`src/rtl/slink_apb_cmd_master.sv`:
```
// rtl/slink_apb_cmd_master.sv - queued APB master running write/read/poll commands
// Command and response queues are local FIFOs; one FSM sequences IDLE/SETUP/ACCESS/GAP.

module slink_apb_cmd_fifo #(
  parameter int WIDTH = 8,
  parameter int DEPTH = 4,
  localparam int CW = $clog2(DEPTH + 1)
) (
  input  logic             clk,
  input  logic             reset,
  input  logic             push,
  input  logic [WIDTH-1:0] push_data,
  input  logic             pop,
  output logic [WIDTH-1:0] head,
  output logic [CW-1:0]    count
);
  localparam int AW = (DEPTH > 1) ? $clog2(DEPTH) : 1;
  localparam logic [CW-1:0] FULL = CW'(DEPTH);

  logic [WIDTH-1:0] mem [DEPTH];
  logic [AW-1:0]    wr_ptr;
  logic [AW-1:0]    rd_ptr;
  logic             push_ok;
  logic             pop_ok;

  // A push into a full queue is accepted only when the head leaves in the same cycle.
  assign pop_ok  = pop && (count != '0);
  assign push_ok = push && ((count != FULL) || pop_ok);
  assign head    = mem[rd_ptr];

  always_ff @(posedge clk) begin
    if (reset) begin
      wr_ptr <= '0;
      rd_ptr <= '0;
      count  <= '0;
    end else begin
      if (push_ok) wr_ptr <= wr_ptr + 1'b1;
      if (pop_ok)  rd_ptr <= rd_ptr + 1'b1;
      case ({push_ok, pop_ok})
        2'b10:   count <= count + 1'b1;
        2'b01:   count <= count - 1'b1;
        default: ;
      endcase
    end
  end

  always_ff @(posedge clk) begin
    if (push_ok) mem[wr_ptr] <= push_data;
  end
endmodule

module slink_apb_cmd_master #(
  parameter int APB_ADDR_WIDTH = 32,
  parameter int APB_DATA_WIDTH = 32,
  parameter int CMD_DEPTH      = 4,
  parameter int RSP_DEPTH      = 4,
  parameter int TIMEOUT_CYCLES = 256,
  parameter int POLL_MAX       = 1024
) (
  input  logic                      apb_clk,
  input  logic                      apb_reset,
  input  logic                      cmd_valid,
  output logic                      cmd_ready,
  input  logic [1:0]                cmd_op,
  input  logic [APB_ADDR_WIDTH-1:0] cmd_addr,
  input  logic [APB_DATA_WIDTH-1:0] cmd_wdata,
  input  logic [APB_DATA_WIDTH-1:0] cmd_mask,
  output logic                      rsp_valid,
  input  logic                      rsp_ready,
  output logic [APB_DATA_WIDTH-1:0] rsp_rdata,
  output logic [1:0]                rsp_status,
  output logic                      busy,
  output logic [APB_ADDR_WIDTH-1:0] apb_paddr,
  output logic                      apb_pwrite,
  output logic                      apb_psel,
  output logic                      apb_penable,
  output logic [APB_DATA_WIDTH-1:0] apb_pwdata,
  input  logic [APB_DATA_WIDTH-1:0] apb_prdata,
  input  logic                      apb_pready,
  input  logic                      apb_pslverr
);
  localparam int CMD_W  = 2 + APB_ADDR_WIDTH + 2 * APB_DATA_WIDTH;
  localparam int RSP_W  = APB_DATA_WIDTH + 2;
  localparam int CCW    = $clog2(CMD_DEPTH + 1);
  localparam int RCW    = $clog2(RSP_DEPTH + 1);
  localparam int WAIT_W = $clog2(TIMEOUT_CYCLES + 1);
  localparam int POLL_W = $clog2(POLL_MAX + 1);

  localparam logic [CCW-1:0]    CMD_FULL  = CCW'(CMD_DEPTH);
  localparam logic [RCW:0]      RSP_FULL  = (RCW + 1)'(RSP_DEPTH);
  localparam logic [WAIT_W-1:0] WAIT_LAST = WAIT_W'(TIMEOUT_CYCLES - 1);
  localparam logic [POLL_W-1:0] POLL_LAST = POLL_W'(POLL_MAX - 1);

  localparam logic [1:0] OP_WRITE     = 2'b00;
  localparam logic [1:0] OP_POLL      = 2'b10;
  localparam logic [1:0] ST_OK        = 2'b00;
  localparam logic [1:0] ST_SLVERR    = 2'b01;
  localparam logic [1:0] ST_TIMEOUT   = 2'b10;
  localparam logic [1:0] ST_POLL_FAIL = 2'b11;

  typedef enum logic [1:0] {IDLE, SETUP, ACCESS, GAP} state_t;

  state_t state;
  state_t state_next;

  logic [CCW-1:0]            cmd_count;
  logic [CMD_W-1:0]          cmd_head;
  logic                      cmd_push;
  logic                      cmd_pop;
  logic [1:0]                head_op;
  logic [APB_ADDR_WIDTH-1:0] head_addr;
  logic [APB_DATA_WIDTH-1:0] head_wdata;
  logic [APB_DATA_WIDTH-1:0] head_mask;

  logic [1:0]                cur_op;
  logic                      cur_write;
  logic [APB_ADDR_WIDTH-1:0] cur_addr;
  logic [APB_DATA_WIDTH-1:0] cur_wdata;
  logic [APB_DATA_WIDTH-1:0] cur_mask;
  logic [WAIT_W-1:0]         wait_cnt;
  logic [POLL_W-1:0]         poll_cnt;

  logic [RCW-1:0]            rsp_count;
  logic [RSP_W-1:0]          rsp_head;
  logic                      rsp_push;
  logic                      rsp_pop;
  logic [APB_DATA_WIDTH-1:0] rsp_push_rdata;
  logic [1:0]                rsp_push_status;
  logic [RCW:0]              rsp_cnt_next;

  logic access_done;
  logic timeout_hit;
  logic poll_match;
  logic poll_again;
  logic xfer_done;
  logic start;

  assign cmd_ready = (cmd_count != CMD_FULL);
  assign cmd_push  = cmd_valid && cmd_ready;

  slink_apb_cmd_fifo #(.WIDTH(CMD_W), .DEPTH(CMD_DEPTH)) u_cmd_fifo (
    .clk       (apb_clk),
    .reset     (apb_reset),
    .push      (cmd_push),
    .push_data ({cmd_op, cmd_addr, cmd_wdata, cmd_mask}),
    .pop       (cmd_pop),
    .head      (cmd_head),
    .count     (cmd_count)
  );

  assign {head_op, head_addr, head_wdata, head_mask} = cmd_head;

  slink_apb_cmd_fifo #(.WIDTH(RSP_W), .DEPTH(RSP_DEPTH)) u_rsp_fifo (
    .clk       (apb_clk),
    .reset     (apb_reset),
    .push      (rsp_push),
    .push_data ({rsp_push_rdata, rsp_push_status}),
    .pop       (rsp_pop),
    .head      (rsp_head),
    .count     (rsp_count)
  );

  assign rsp_valid  = (rsp_count != '0);
  assign rsp_pop    = rsp_valid && rsp_ready;
  assign rsp_rdata  = rsp_valid ? rsp_head[RSP_W-1:2] : '0;
  assign rsp_status = rsp_valid ? rsp_head[1:0] : '0;

  assign access_done = (state == ACCESS) && apb_pready;
  assign timeout_hit = (state == ACCESS) && !apb_pready && (wait_cnt == WAIT_LAST);
  assign poll_match  = ((apb_prdata ^ cur_wdata) & cur_mask) == '0;
  assign poll_again  = access_done && (cur_op == OP_POLL) && !apb_pslverr &&
                       !poll_match && (poll_cnt != POLL_LAST);
  assign xfer_done   = access_done && !poll_again;
  assign rsp_push    = xfer_done || timeout_hit;

  // Free-slot test sees this cycle's push and pop, so a response always has room.
  assign rsp_cnt_next = {1'b0, rsp_count} + {{RCW{1'b0}}, rsp_push} - {{RCW{1'b0}}, rsp_pop};
  assign start        = (cmd_count != '0) && (rsp_cnt_next < RSP_FULL);

  always_comb begin
    rsp_push_status = ST_OK;
    rsp_push_rdata  = cur_write ? '0 : apb_prdata;
    if (timeout_hit) begin
      rsp_push_status = ST_TIMEOUT;
      rsp_push_rdata  = '0;
    end else if (apb_pslverr) begin
      rsp_push_status = ST_SLVERR;
    end else if ((cur_op == OP_POLL) && !poll_match) begin
      rsp_push_status = ST_POLL_FAIL;
    end
  end

  always_ff @(posedge apb_clk) begin
    if (apb_reset) state <= IDLE;
    else           state <= state_next;
  end

  always_comb begin
    state_next = state;
    case (state)
      IDLE:    if (start) state_next = SETUP;
      SETUP:   state_next = ACCESS;
      ACCESS: begin
        if (timeout_hit)     state_next = IDLE;
        else if (poll_again) state_next = GAP;
        else if (xfer_done)  state_next = start ? SETUP : IDLE;
      end
      GAP:     state_next = SETUP;
      default: state_next = IDLE;
    endcase
  end

  always_comb begin
    apb_psel    = 1'b0;
    apb_penable = 1'b0;
    cmd_pop     = 1'b0;
    case (state)
      IDLE:   cmd_pop = start;
      SETUP:  apb_psel = 1'b1;
      ACCESS: begin
        apb_psel    = 1'b1;
        apb_penable = 1'b1;
        cmd_pop     = xfer_done && start;
      end
      default: ;
    endcase
  end

  always_ff @(posedge apb_clk) begin
    if (apb_reset) begin
      cur_op    <= '0;
      cur_write <= 1'b0;
      cur_addr  <= '0;
      cur_wdata <= '0;
      cur_mask  <= '0;
      wait_cnt  <= '0;
      poll_cnt  <= '0;
    end else begin
      if (cmd_pop) begin
        cur_op    <= head_op;
        cur_write <= (head_op == OP_WRITE);
        cur_addr  <= head_addr;
        cur_wdata <= head_wdata;
        cur_mask  <= head_mask;
        poll_cnt  <= '0;
      end else if (poll_again) begin
        poll_cnt  <= poll_cnt + 1'b1;
      end
      if (state == SETUP)                    wait_cnt <= '0;
      else if (state == ACCESS && !apb_pready) wait_cnt <= wait_cnt + 1'b1;
    end
  end

  assign apb_paddr  = cur_addr;
  assign apb_pwdata = cur_wdata;
  assign apb_pwrite = cur_write;
  assign busy       = (state != IDLE) || (cmd_count != '0);
endmodule

```
`config.mk`:
```
export PLATFORM = ihp-sg13g2
export DESIGN_NAME = slink_apb_cmd_master
export DESIGN_NICKNAME = d
export VERILOG_FILES = /design/src/rtl/slink_apb_cmd_master.sv
export SDC_FILE = /design/constraint.sdc
export NUM_CORES = 1
export LEC_CHECK = 0
export ABC_AREA = 1
export BUFFER_PORTS_ARGS = -buffer_cell sg13g2_buf_4
export CAP_MARGIN = 0
export CORE_UTILIZATION = 25
export CTS_CLUSTER_SIZE = 6
export DETAILED_ROUTE_END_ITERATION = 7
export GPL_TIMING_DRIVEN = 0
export HOLD_SLACK_MARGIN = 0.03
export PLACE_DENSITY_LB_ADDON = 0.3
export SYNTH_ARGS = -nofsm -noshare
export SYNTH_HDL_FRONTEND = slang
export SYNTH_SLANG_ARGS = --single-unit
```
`constraint.sdc`:
```
create_clock -name apb_clk -period 1.66 [get_ports apb_clk]
set_input_delay 0.083 -clock apb_clk [delete_from_list [all_inputs] [get_ports apb_clk]]
set_output_delay 0.083 -clock apb_clk [all_outputs]
set_load 0.05 [all_outputs]
```
==> qor.txt, run 1 <==
CP max-delay cell: dfrbpq_2
Largest fanout on the critical path: 8
Failing checks: fanout limit, setup timing
Wire per inst: 35.83 µm
Skew final: 0.02161 ns
Sequential-to-total area share from yosys stat: 57.94%
Period utilisation layout: 128.3%
Clk slew on worst S/H paths: 0.02 ns
Worst relative slew slack: 80.02%
DRC viols: 0
Area leader, netlist: dfrbpq_1
CTS sink count: 667
Max Clock Freq: 469.5 MHz
Post-DP HPWL: 136100 µm
Tapcells: 0
Maxcap violations: 0
Final core occ: 36.34%
Count leader, synth: nand2_1
Initial antenna violation count: 1
Ys flop type: dfrbpq_1
Fin nets: 5096
Drt via density: 5.726
Final setup fails: 260
Final Hold Vio Count: 0
Largest net degree at the start of global routing: 17
Post-Place Cells: 4525
Port Buffers: 238
RSZ-0062 raised after global routing: true
Max-fanout violation count: 1
Non-Filler Instances: 4965
Initial core utilization: 25.17%
Metal3 WL: 85320 µm
Hold crit path type: in -> reg
VDD IR max: 0.03232 V
DRT Wirelength: 177900 µm
Final ANT Viol Nets: 0
Top delay family on crit path: simple AND/OR/NAND/NOR gates
Worst Tran Pin Value: 0.5011 ns
First DRT Iteration DRCs: 1875
Crit-path max cell delay: 0.18 ns
Fill count: 14020
Final Max Slew Viols: 0
Critical Path, Cell by Cell: nand3_1 -> buf_1 -> nor2_2 -> nand3_1 -> nor2_2 -> nand3_1 -> inv_2 -> nand2_2 -> a21oi_2 -> a21oi_2 -> nor3_2 -> buf_2 -> nor2_2 -> inv_4 -> buf_2 -> buf_2 -> buf_4 -> buf_8 -> nor2b_1 -> a21o_1
Core ar.: 224100 µm²
Power Density: 883.5 nW/µm²
Mapped Avg Cell Area: 16.63 µm²
Worst path bufs/invs: 8
Worst setup path class: reg -> reg
Vias after detailed routing: 28430
Die area: 260100 µm²
Vias in the first global route: 28820
Aggregate global routing overflow: 0
Post-Synthesis Cells: 3391
WP data required: 1.91 ns
Final RePlAce weighted congestion: 0.4941
Yosys warning count: 1
Layout cell share with drive strength beyond 1: 18.15%
Outcome: finished with violations
Root Driver: buf_16
CP arrival: 2.38 ns
Placement row count: 125
Top area cells in the synthesized netlist: dfrbpq_1, o21ai_1, nand2_1
Reg-to-reg setup timing slack: -0.47 ns
WL Metal2: 85110 µm
Maximum buffer depth of the clock tree: 3
Synth top area share: 57.94%
Startpoint type of the worst setup path: flop
Number of synthesized register bits: 667
TritonCTS clock tree: done
Hold slack: 0.2057 ns
First-pass GRT wire length: 242300 µm
Syn Std Cell Area: 56400 µm²
Crit. End Element: flop
Clock latency on the worst-skew pair: 0.37 ns
Leakage dissipation: 9572 nW
Top cells by count, synth: nand2_1, dfrbpq_1, o21ai_1
IO Pins: 240
Overall Global Routing Usage: 8.521%
Num CTS Buffers: 129
Final critical-path required period: 2.130 ns
H-tree Lvls: 4
Die Span X: 510.0 µm
DR pass1 iterations: 5
Dpl ws: -1.388 ns
Routed wl Metal4: 6813 µm
Setup WS post-layout: -0.4700 ns
ANT cells: 0
Syn-to-layout area delta: 44.40%
Cell variety after synth: 33
Die Height: 510.0 µm
final cells by class:
| class | count | area (µm²) | share of cell area (%) |
|---|---|---|---|
| inverter | 327 | 1849 | 2.270 |
| clock inverter | 2 | 16.33 | 0.02005 |
| clock buffer | 134 | 5888 | 7.230 |
| tie | 667 | 4841 | 5.945 |
| multi-input combinational | 2151 | 20080 | 24.66 |
| timing repair buffer | 791 | 12970 | 15.93 |
| sequential | 667 | 32720 | 40.18 |
| buffer | 226 | 3061 | 3.759 |
flip-flops by register name, summed over array words and instances, names as in the netlist, 3 cells and up, named ones only:
register,count
u_cmd_fifo.count,3
u_rsp_fifo.count,3
wait_cnt,9
poll_cnt,11
apb_paddr,32
cur_mask,32
u_cmd_fifo.mem,392
apb_pwdata,32
u_rsp_fifo.mem,136
power breakdown:
part / internal [mW] / switching (mW) / total, mW
sequential: 30.7 / 2.46 / 33.2
clock: 11.3 / 5.53 / 16.8
combinational: 9.43 / 12.5 / 22.0
cells in the final DEF, fill, tap and decap left out:
cell           count
tiehi            667
nand2_1          651
o21ai_1          646
dfrbpq_1         642
inv_1            312
buf_1            301
a21oi_1          284
buf_4            272
buf_16           208
buf_8            139
dlygate4sd3_1    135
buf_2             96
nor2b_1           69
mux2_1            68
a221oi_1          61
a21o_1            61
nand2_2           57
nor2_1            55
nand3_1           40
a21oi_2           38
nand4_1           25
dfrbpq_2          25
nor2_2            21
nor3_2            16
xor2_1            15
nor3_1            13
nor2b_2           12
inv_2              9
inv_4              6
and3_1             5
xnor2_1            4
and2_1             4
nand2b_1           3
inv_8              2
a22oi_1            2
nor4_1             1
worst paths after layout:
check,from,end,depth (start not counted)
setup reg to reg,poll_cnt[2],apb_paddr[29],20
setup / recovery,poll_cnt[2],apb_paddr[29],20
hold / removal,apb_reset,cur_mask[10],6
hold reg to reg,u_cmd_fifo.mem[0][9],u_cmd_fifo.mem[0][9],2
repair_timing:
| action | 4_1_cts | 5_1_grt |
|---|---|---|
| setup buffers | 140 | 88 |
| gates resized for setup | 530 | 353 |
| hold buffers | 128 | 7 |
| pin swaps | 54 | 62 |
| hold endpoints to repair | 495 | 19 |
| setup endpoints to repair | 687 | 606 |
worst register-to-register path, stage by stage, from the launching register on:
cell and delay (ns):
dfrbpq_2 0.18, nand3_1 0.11, buf_1 0.10, nor2_2 0.06, nand3_1 0.12, nor2_2 0.08
nand3_1 0.16, inv_2 0.07, nand2_2 0.07, a21oi_2 0.09, a21oi_2 0.05, nor3_2 0.11
buf_2 0.10, nor2_2 0.05, inv_4 0.07, buf_2 0.11, buf_2 0.10, buf_4 0.13
buf_8 0.11, nor2b_1 0.04, a21o_1 0.10
metal layers:
metal,up-vias,track usage (%),share of wire [%]
Metal2,13230,18.98,48
Metal5,-,0.08772,0.36
Metal1,14330,-,-
Metal4,22,0.2303,3.8
Metal3,854,15.05,48
cells by family (layout without fill, tap and decap cells):
group	count (synthesis)	count (layout)	share of synthesized area, %
flops	667	667	57.94
mux	68	68	2.188
xor+xnor	19	19	0.4890
buf+inv	572	1480	7.429
compound gates	1092	1092	18.56
other cells	1	667	0.01287
simple gates	972	972	13.38
stage by stage:
step           setup TNS [ns]  power (mW)  instance area (µm²)
3_3_place_gp          -410.63       49.18                64690
4_1_cts                -68.98       69.73                78310
6_report               -96.98       71.95                81430
5_1_grt               -144.82       74.85                81430
2_1_floorplan               0       42.54                61240
3_5_place_dp          -612.87       50.49                66360
Note: power is estimated with default switching activity, not from simulation.
==> run 2, diff against run 1 <==
CTS_BUF_LIST = sg13g2_buf_2   (was not set)
==> qor.txt, run 2 (synthesized netlist as in run 1, its figures left out) <==
Outcome: finished with violations
Failing checks: fanout limit, setup timing
Worst setup path class: reg -> reg
First DRT Iteration DRCs: 2053
Multi-input gate area: 20260 µm²
Post-DP HPWL: 136100 µm
Vias after detailed routing: 29450
CP arrival: 2.75 ns
Die Height: 510.0 µm
Final ANT Viol Nets: 0
Worst Tran Pin Value: 0.4817 ns
Final critical-path required period: 2.145 ns
IO Pins: 240
Largest Register: u_cmd_fifo.mem
Worst relative slew slack: 80.79%
Clk slew on worst S/H paths: 0.06 ns
Drt via density: 5.604
Initial core utilization: 25.17%
FF+latch area: 32720 µm²
Die Span X: 510.0 µm
Final Max Slew Viols: 0
Vias in the first global route: 30060
Largest net degree at the start of global routing: 17
Period utilisation layout: 129.2%
Final setup fails: 375
WL Metal2: 86590 µm
DR pass1 iterations: 5
TritonCTS clock tree: done
Largest registers: u_cmd_fifo.mem (392), u_rsp_fifo.mem (136)
Overall Global Routing Usage: 8.746%
Tapcells: 0
Final Hold Vio Count: 0
Core ar.: 224100 µm²
Fin nets: 5314
First-pass GRT wire length: 250500 µm
Root Driver: buf_2
Reg-to-reg setup timing slack: -0.48 ns
Max FFs per register: 392
Initial antenna violation count: 2
Syn-to-layout area delta: 42.80%
DRT Wirelength: 181100 µm
Leakage dissipation: 9532 nW
WP data required: 2.27 ns
Design area: 80530 µm²
Wire per inst: 34.46 µm
Startpoint type of the worst setup path: flop
RSZ-0062 raised after global routing: true
Most common cell after layout, fill and taps aside: tiehi
Max-fanout violation count: 1
Layout cell share with drive strength beyond 1: 19.12%
VDD IR max: 0.01841 V
DRC viols: 0
Skew final: 0.07878 ns
Power Density: 782.0 nW/µm²
Clock latency on the worst-skew pair: 0.79 ns
Placement row count: 125
Final RePlAce weighted congestion: 0.4941
Fill count: 14240
Maxcap violations: 0
Aggregate global routing overflow: 0
Max Clock Freq: 466.2 MHz
Hold crit path type: in -> reg
Die area: 260100 µm²
Num CTS Buffers: 210
CTS sink count: 667
Crit. End Element: flop
Routed wl Metal4: 7327 µm
Largest fanout on the critical path: 7
Port Buffers: 238
H-tree Lvls: 5
ANT cells: 0
Metal3 WL: 86900 µm
DP Area: 66360 µm²
Hold slack: 0.1206 ns
Most frequent cells in the layout: tiehi, nand2_1, o21ai_1, dfrbpq_1, inv_1
Maximum buffer depth of the clock tree: 4
Setup WS post-layout: -0.4849 ns
==> run 2: changes by cell type in the layout (fill, tap and decap cells not counted), moves of 8 or more <==
cell,change
buf_4,-22
buf_2,+206
buf_1,+15
a21oi_1,-31
inv_1,+65
buf_16,-118
inv_2,+8
a21oi_2,+31
dlygate4sd3_1,+137
==> run 2: layout make-up <==
| type | count | area share (%) |
|---|---|---|
| flip-flops and latches | 667 | 40.62 |
| multi-input cells | 2151 | 25.16 |
| repair buffers | 923 | 18.83 |
| tie cells | 667 | 6.011 |
| plain buffers | 231 | 4.157 |
| clock buffers | 215 | 2.422 |
| inverters | 327 | 2.278 |
| clock inverters | 74 | 0.5182 |
==> run 2: power breakdown <==
part | internal, mW | switching, mW | total (mW)
Combinational | 10.1 | 12.8 | 22.9
Sequential | 30.5 | 2.47 | 32.9
Clock | 2.70 | 4.45 | 7.16
Total | 43.3 | 19.7 | 63.0
==> run 2: path summary, 6_finish.rpt <==
path	from	endpoint	depth (start not counted)
max	poll_cnt[0]	apb_pwdata[23]	17
min	rsp_ready	flop	6
max reg2reg	poll_cnt[0]	apb_pwdata[23]	17
min reg2reg	u_cmd_fifo.rd_ptr[1]	flop	2
==> run 2: stage by stage <==
step                      instances  power [mW]  util [%]  setup WS (ns)  setup TNS, ns
after floorplan                4057       42.54         -       0.001558              0
after global placement         4295       49.18     28.87         -1.019        -410.63
after detailed placement       4525       50.49     29.61         -1.388        -612.87
after CTS                      5232       61.73     35.36        -0.4213         -96.63
after global routing           5255       65.83     35.94        -0.6600        -172.83
final                          5255       62.98     35.94        -0.4849        -102.72
==> run 2: worst max-delay path, stage by stage, from the launching register on <==
cell      delay, ns
dfrbpq_2       0.20
nand3_1        0.12
nor2_2         0.09
nand3_1        0.12
nor2_2         0.08
nand3_1        0.15
inv_2          0.05
buf_1          0.08
nand2_2        0.06
a21oi_2        0.09
a21oi_2        0.04
nor3_2         0.12
buf_8          0.12
buf_16         0.07
buf_16         0.06
buf_16         0.07
nand4_1        0.37
o21ai_1        0.10
==> run 2: repair_timing <==
item                       in CTS  in global routing
hold endpoints to repair      650                 13
setup endpoints to repair     690                590
setup buffers                 175                 52
hold buffers                  266                  6
pin swaps                     133                 82
resized for setup             727                143
==> run 2: metal layers <==
layer / part of all wire [%] / global-route usage [%] / up-vias
Metal5: 0.16 / 0.02226 / -
Metal4: 4.0 / 0.2335 / 25
Metal3: 48 / 15.37 / 929
Metal2: 48 / 19.66 / 13730
Metal1: - / - / 14770
